--- config.mk ---
export PLATFORM = asap7
export DESIGN_NAME = bcd_counter_n
export DESIGN_NICKNAME = d
export VERILOG_FILES = /design/src/rtl/bcd_pkg.sv /design/src/rtl/bcd_to_7seg.sv /design/src/rtl/bcd_counter_n.sv
export SDC_FILE = /design/constraint.sdc
export NUM_CORES = 1
export LEC_CHECK = 0
export BUFFER_PORTS_ARGS = -buffer_cell BUFx2_ASAP7_75t_R
export CAP_MARGIN = 20
export CORE_AREA = 1 1 6.9 7.1
export CORNER = BC
export CTS_BUF_LIST = BUFx8_ASAP7_75t_R
export CTS_CLUSTER_DIAMETER = 20
export DETAILED_ROUTE_END_ITERATION = 8
export DIE_AREA = 0 0 7.9 8.1
export PLACE_DENSITY = 0.84
export SKIP_LAST_GASP = 1
export SYNTH_ARGS = -nofsm -noshare
export SYNTH_HDL_FRONTEND = slang
export SYNTH_HIERARCHICAL = 1
export SYNTH_MINIMUM_KEEP_SIZE = 0
export SYNTH_SLANG_ARGS = --single-unit
--- constraint.sdc ---
# times in ps, capacitances in fF
create_clock -name clk -period 350 [get_ports clk]
set_input_delay 17.5 -clock clk [delete_from_list [all_inputs] [get_ports clk]]
set_output_delay 17.5 -clock clk [all_outputs]
set_load 0.5 [all_outputs]
--- src/rtl/bcd_pkg.sv ---
// Shared types, constants and helpers for the BCD counter and its display decoder.
package bcd_pkg;

   typedef logic [3:0] bcd_digit_t;
   typedef logic [6:0] seg7_t;

   // Active-low segment pattern for a dark digit.
   localparam seg7_t SEG_BLANK = 7'h7F;

   // Active-low {g,f,e,d,c,b,a} patterns for digits 0-9.
   localparam seg7_t SEG_LUT [10] = '{
      7'h40, 7'h79, 7'h24, 7'h30, 7'h19,
      7'h12, 7'h02, 7'h78, 7'h00, 7'h10
   };

   // Clamp an out-of-range digit to 9.
   function automatic bcd_digit_t bcd_sanitize(input bcd_digit_t d);
      return (d > 4'd9) ? 4'd9 : d;
   endfunction

endpackage

--- src/rtl/bcd_to_7seg.sv ---
// Single-digit BCD to active-low seven-segment decoder; non-BCD codes blank the digit.
module bcd_to_7seg
   import bcd_pkg::*;
(
   input  bcd_digit_t digit,
   output seg7_t      seg
);

   // Table lookup for valid digits, blank otherwise.
   always_comb begin
      seg = SEG_BLANK;
      if (digit <= 4'd9) begin
         seg = SEG_LUT[digit];
      end
   end

endmodule

--- src/rtl/bcd_counter_n.sv ---
// Multi-digit up/down BCD counter with programmable modulo, load, terminal-count pulse
// and per-digit seven-segment outputs.
// Build option: define BCD_COUNTER_N_SEG_EN to instantiate the segment decoders;
// otherwise seg is tied high (display blank).
module bcd_counter_n
   import bcd_pkg::*;
#(
   parameter int unsigned DIGITS = 2
) (
   input  logic                  clk,
   input  logic                  reset,
   input  logic                  en,
   input  logic                  up,
   input  logic                  load,
   input  logic [4*DIGITS-1:0]   load_val,
   input  logic [4*DIGITS-1:0]   limit,
   output logic [4*DIGITS-1:0]   bcd,
   output logic                  tc,
   output logic [7*DIGITS-1:0]   seg
);

   localparam int unsigned W = 4 * DIGITS;

   logic [W-1:0] bcd_q, bcd_d;
   logic         tc_q, tc_d;
   logic [W-1:0] load_s, lim_s;
   logic [W-1:0] bcd_inc, bcd_dec;
   logic         carry, borrow;
   bcd_digit_t   cur;

   // Per-digit input sanitising: bad load digits become 0, bad limit digits become 9.
   for (genvar i = 0; i < DIGITS; i++) begin : g_digit
      bcd_digit_t ld;
      assign ld                 = load_val[4*i +: 4];
      assign load_s[4*i +: 4]   = (ld > 4'd9) ? 4'd0 : ld;
      assign lim_s[4*i +: 4]    = bcd_sanitize(limit[4*i +: 4]);
   end

   // Ripple carry/borrow chain from digit 0 for the increment and decrement candidates.
   always_comb begin
      bcd_inc = bcd_q;
      bcd_dec = bcd_q;
      carry   = 1'b1;
      borrow  = 1'b1;
      cur     = '0;
      for (int i = 0; i < DIGITS; i++) begin
         cur = bcd_q[4*i +: 4];
         if (carry) begin
            if (cur == 4'd9) begin
               bcd_inc[4*i +: 4] = 4'd0;
            end else begin
               bcd_inc[4*i +: 4] = cur + 4'd1;
               carry             = 1'b0;
            end
         end
         if (borrow) begin
            if (cur == 4'd0) begin
               bcd_dec[4*i +: 4] = 4'd9;
            end else begin
               bcd_dec[4*i +: 4] = cur - 4'd1;
               borrow            = 1'b0;
            end
         end
      end
   end

   // Next-state selection: load beats enable; wrap raises tc for one cycle.
   always_comb begin
      bcd_d = bcd_q;
      tc_d  = 1'b0;
      if (load) begin
         bcd_d = load_s;
      end else if (en) begin
         if (up) begin
            // >= also catches a limit lowered below the current count.
            if (bcd_q >= lim_s) begin
               bcd_d = '0;
               tc_d  = 1'b1;
            end else begin
               bcd_d = bcd_inc;
            end
         end else begin
            if (bcd_q == '0) begin
               bcd_d = lim_s;
               tc_d  = 1'b1;
            end else begin
               bcd_d = bcd_dec;
            end
         end
      end
   end

   // Count and terminal-count registers with synchronous reset.
   always_ff @(posedge clk) begin
      if (reset) begin
         bcd_q <= '0;
         tc_q  <= 1'b0;
      end else begin
         bcd_q <= bcd_d;
         tc_q  <= tc_d;
      end
   end

   assign bcd = bcd_q;
   assign tc  = tc_q;

`ifdef BCD_COUNTER_N_SEG_EN
   for (genvar i = 0; i < DIGITS; i++) begin : g_seg
      bcd_to_7seg u_seg (
         .digit (bcd_q[4*i +: 4]),
         .seg   (seg[7*i +: 7])
      );
   end
`else
   assign seg = '1;
`endif

endmodule

==> results.json <==
{
  "outcome": "finished, final reports clean",
  "dieArea_um2": 64.0,
  "wl_um": 397,
  "synth_cell_types": 32,
  "seqPwrFrac": 0.275,
  "synth.largest_area_cell": "DFFHQNx1",
  "track_usage": 0.0786,
  "layout.cells.non_filler": 247,
  "finalCriticalPeriod_ps": 228,
  "die_h_um": 8.10,
  "die_w_um": 7.90,
  "antenna_cells": 0,
  "h-tree-depth": 1,
  "portBuffers": 29,
  "numCtsBuffers": 3,
  "drc_errors": 0,
  "power_density_nw_per_um2": 9980,
  "firstDrtPassIters": 3,
  "wl_m3_um": 182,
  "root_buffer": "BUFx8",
  "final.setup.tns_ps": 0,
  "min_path_cells": 2,
  "slew_headroom": 0.760,
  "r2r-end": "bcd[1]",
  "synth_area_leaders": "DFFHQNx1 (14%), AO21x1 (9.9%), BUFx2 (5.3%)",
  "syn_area_per_cell_um2": 0.106,
  "m2_length_um": 141,
  "pwr-share-comb": 0.465,
  "worst_pin_slew_ps": 76.8,
  "cap_violations": 0,
  "post_drt_wl_per_cell_um": 1.61,
  "dp_hpwl_um": 317,
  "rows": 22,
  "clk_latency_ps": 32,
  "synth_area_um2": 19.4,
  "crit_fanout": 13,
  "crit_required_ps": 370,
  "ys_seq_elements": 9,
  "yosys_warnings": 32,
  "yosysSeqAreaShare": 0.136,
  "routed_via_density": 6.66,
  "setup.worst_path.class": "reg2reg",
  "swShare": 0.359,
  "postCtsSetupRepairBufs": 0,
  "io_pins": 44,
  "post-place-cells": 242,
  "r2r.worst_path.cells": 7,
  "grt_max_degree": 14,
  "antenna_left": 0,
  "grt_pass1_vias": 1502,
  "fmax_ghz": 4.38,
  "r2r_setup_slack_ps": 122,
  "n_fill_cell": 211,
  "start_util": 0.559,
  "clkPwrFrac": 0.260,
  "cts_tree": "done",
  "cts_hold_buf": 1,
  "hp-start": "reset",
  "cts_resized": 0,
  "min_to": "bcd[5]",
  "startpoint_type": "flip-flop",
  "coreArea_um2": 34.6,
  "p_leak_nw": 12.1,
  "grt_pass1_wl_um": 654,
  "critPathArrivalTime_ps": 249,
  "cts.clk_slew.worst_paths_ps": 8,
  "drive_gt1_frac": 0.379,
  "net-switching-power_w": 0.0000771,
  "m4_length_um": 56,
  "gp_congestion": 0.497,
  "r2r-start": "bcd[6]",
  "finalCritPeriodShare": 0.652,
  "drtIter0Drc": 45,
  "worstHoldPathType": "in2reg",
  "worst_ir_drop_vdd_mv": 6.21,
  "finalHoldViolations": 0,
  "layout.nets": 225,
  "p_int_w": 0.000138,
  "setup_violations": 0,
  "grt_overflow": 0,
  "cts.sinks": 9,
  "synth_top_area_share": 0.136,
  "clock_skew_ps": 0.646,
  "crit_path_end_kind": "flip-flop",
  "grt_setup_unrepaired": "false",
  "area_delta_synth_final_pct": 11.1,
  "slew_violations": 0,
  "hold_slack_ps": 3.04,
  "vias": 1646,
  "clk_path_buf_depth": 2,
  "syn_inst": 183
}
-- how the worst max path moves through the flow --
stage	from	end	slack, ps
floorplan	bcd[5]	bcd[0]	154
global placement	bcd[6]	bcd[5]	126
detailed placement	bcd[6]	bcd[1]	125
CTS	bcd[6]	bcd[1]	123
global route	bcd[6]	bcd[1]	114
finish	bcd[6]	bcd[1]	122
-- cell type report --
type | instances | area, um^2 | area share
multi-input cells | 122 | 13.2 | 0.612
flip-flops and latches | 9 | 2.62 | 0.122
repair buffers | 30 | 2.19 | 0.102
well taps | 44 | 1.28 | 0.0596
inverters | 24 | 1.08 | 0.0501
tie cells | 14 | 0.612 | 0.0285
clock buffers | 3 | 0.525 | 0.0244
clock inverters | 1 | 0.0437 | 0.00203
-- metrics by stage --
stage          utilization  setup WS (ps)  total power, W  area (um^2)
3_3_place_gp         0.603            126        0.000158         20.9
4_1_cts              0.621            123        0.000214         21.5
3_5_place_dp         0.603            125        0.000159         20.9
6_report             0.621            122        0.000215         21.5
2_1_floorplan            -            154        0.000152         19.9
5_1_grt              0.621            114        0.000221         21.5
-- cell families after synthesis --
kind of cell	count (synthesis)	share of synthesized area
AOI/OAI and AO/OA	65	0.393
and+or+nand+nor	53	0.254
buffers and inverters	51	0.182
DFF	9	0.136
xor gates and xnor gates	4	0.0331
other	1	0.00226
-- per-layer routing --
metal / track usage / share of wire / vias to the layer above
M6: 0 / 0 / 0
M3: 0.140 / 0.46 / 124
M5: 0.0270 / 0.040 / 0
M7: 0 / 0 / -
M4: 0.0256 / 0.14 / 21
M1: - / - / 661
M2: 0.194 / 0.36 / 840
-- power by group through the flow --
| stage | sequential (W) | clock, W | combinational (W) |
|---|---|---|---|
| floorplan | 0.0000492 | 0 | 0.000103 |
| global placement | 0.0000597 | 0 | 0.0000987 |
| detailed placement | 0.0000598 | 0 | 0.0000988 |
| CTS | 0.0000589 | 0.0000553 | 0.0000995 |
| global route | 0.0000597 | 0.0000570 | 0.000104 |
| finish | 0.0000591 | 0.0000558 | 0.0000999 |
-- flip-flops by register name, indices dropped and copies added (netlist names) --
signal	count
bcd	8
tc	1
-- worst max-delay path, stage by stage (launching register included) --
cell and delay (ps):
DFFHQNx1 68, XOR2x2 35, AND4x1 13, AO21x1 18
AO21x1 15, AO21x2 26, OR4x1 29, AOI221x1 12
-- layout by cell type (no fill, tap or decap), types with 3 or more instances in the layout --
cell type	Yosys	routed
AOI22x1	3	3
NAND2x1	5	5
AOI221x1	5	5
AOI211x1	3	3
BUFx8	0	3
AO21x1	22	22
OR2x2	5	5
AND4x2	3	3
TIEHIx1	1	14
OR3x1	9	9
OAI21x1	4	4
DFFHQNx1	9	9
INVx1	22	23
OA211x2	8	8
BUFx2	14	30
AOI21x1	4	4
AND2x2	8	8
NOR2x1	7	7
AND4x1	4	4
OA21x2	10	10
AND3x1	6	6
OR4x1	5	5
-- Yosys cell counts --
master	number
OA33x2	2
INVx1	22
AOI22x1	3
AOI221x1	5
OR4x1	5
OA211x2	8
INVx2	2
BUFx4f	4
AO21x2	1
TIEHIx1	1
BUFx6f	3
AO21x1	22
AO221x1	2
OR3x1	9
DFFHQNx1	9
AND3x1	6
AOI21x1	4
AOI211x1	3
BUFx2	14
OAI21x1	4
NOR2x1	7
AND4x1	4
NAND2x2	1
XOR2x2	2
AND2x2	8
XNOR2x2	2
BUFx3	6
NAND2x1	5
OR2x2	5
AND4x2	3
AO22x1	1
OA21x2	10
Power figures use the tool's default switching activity.
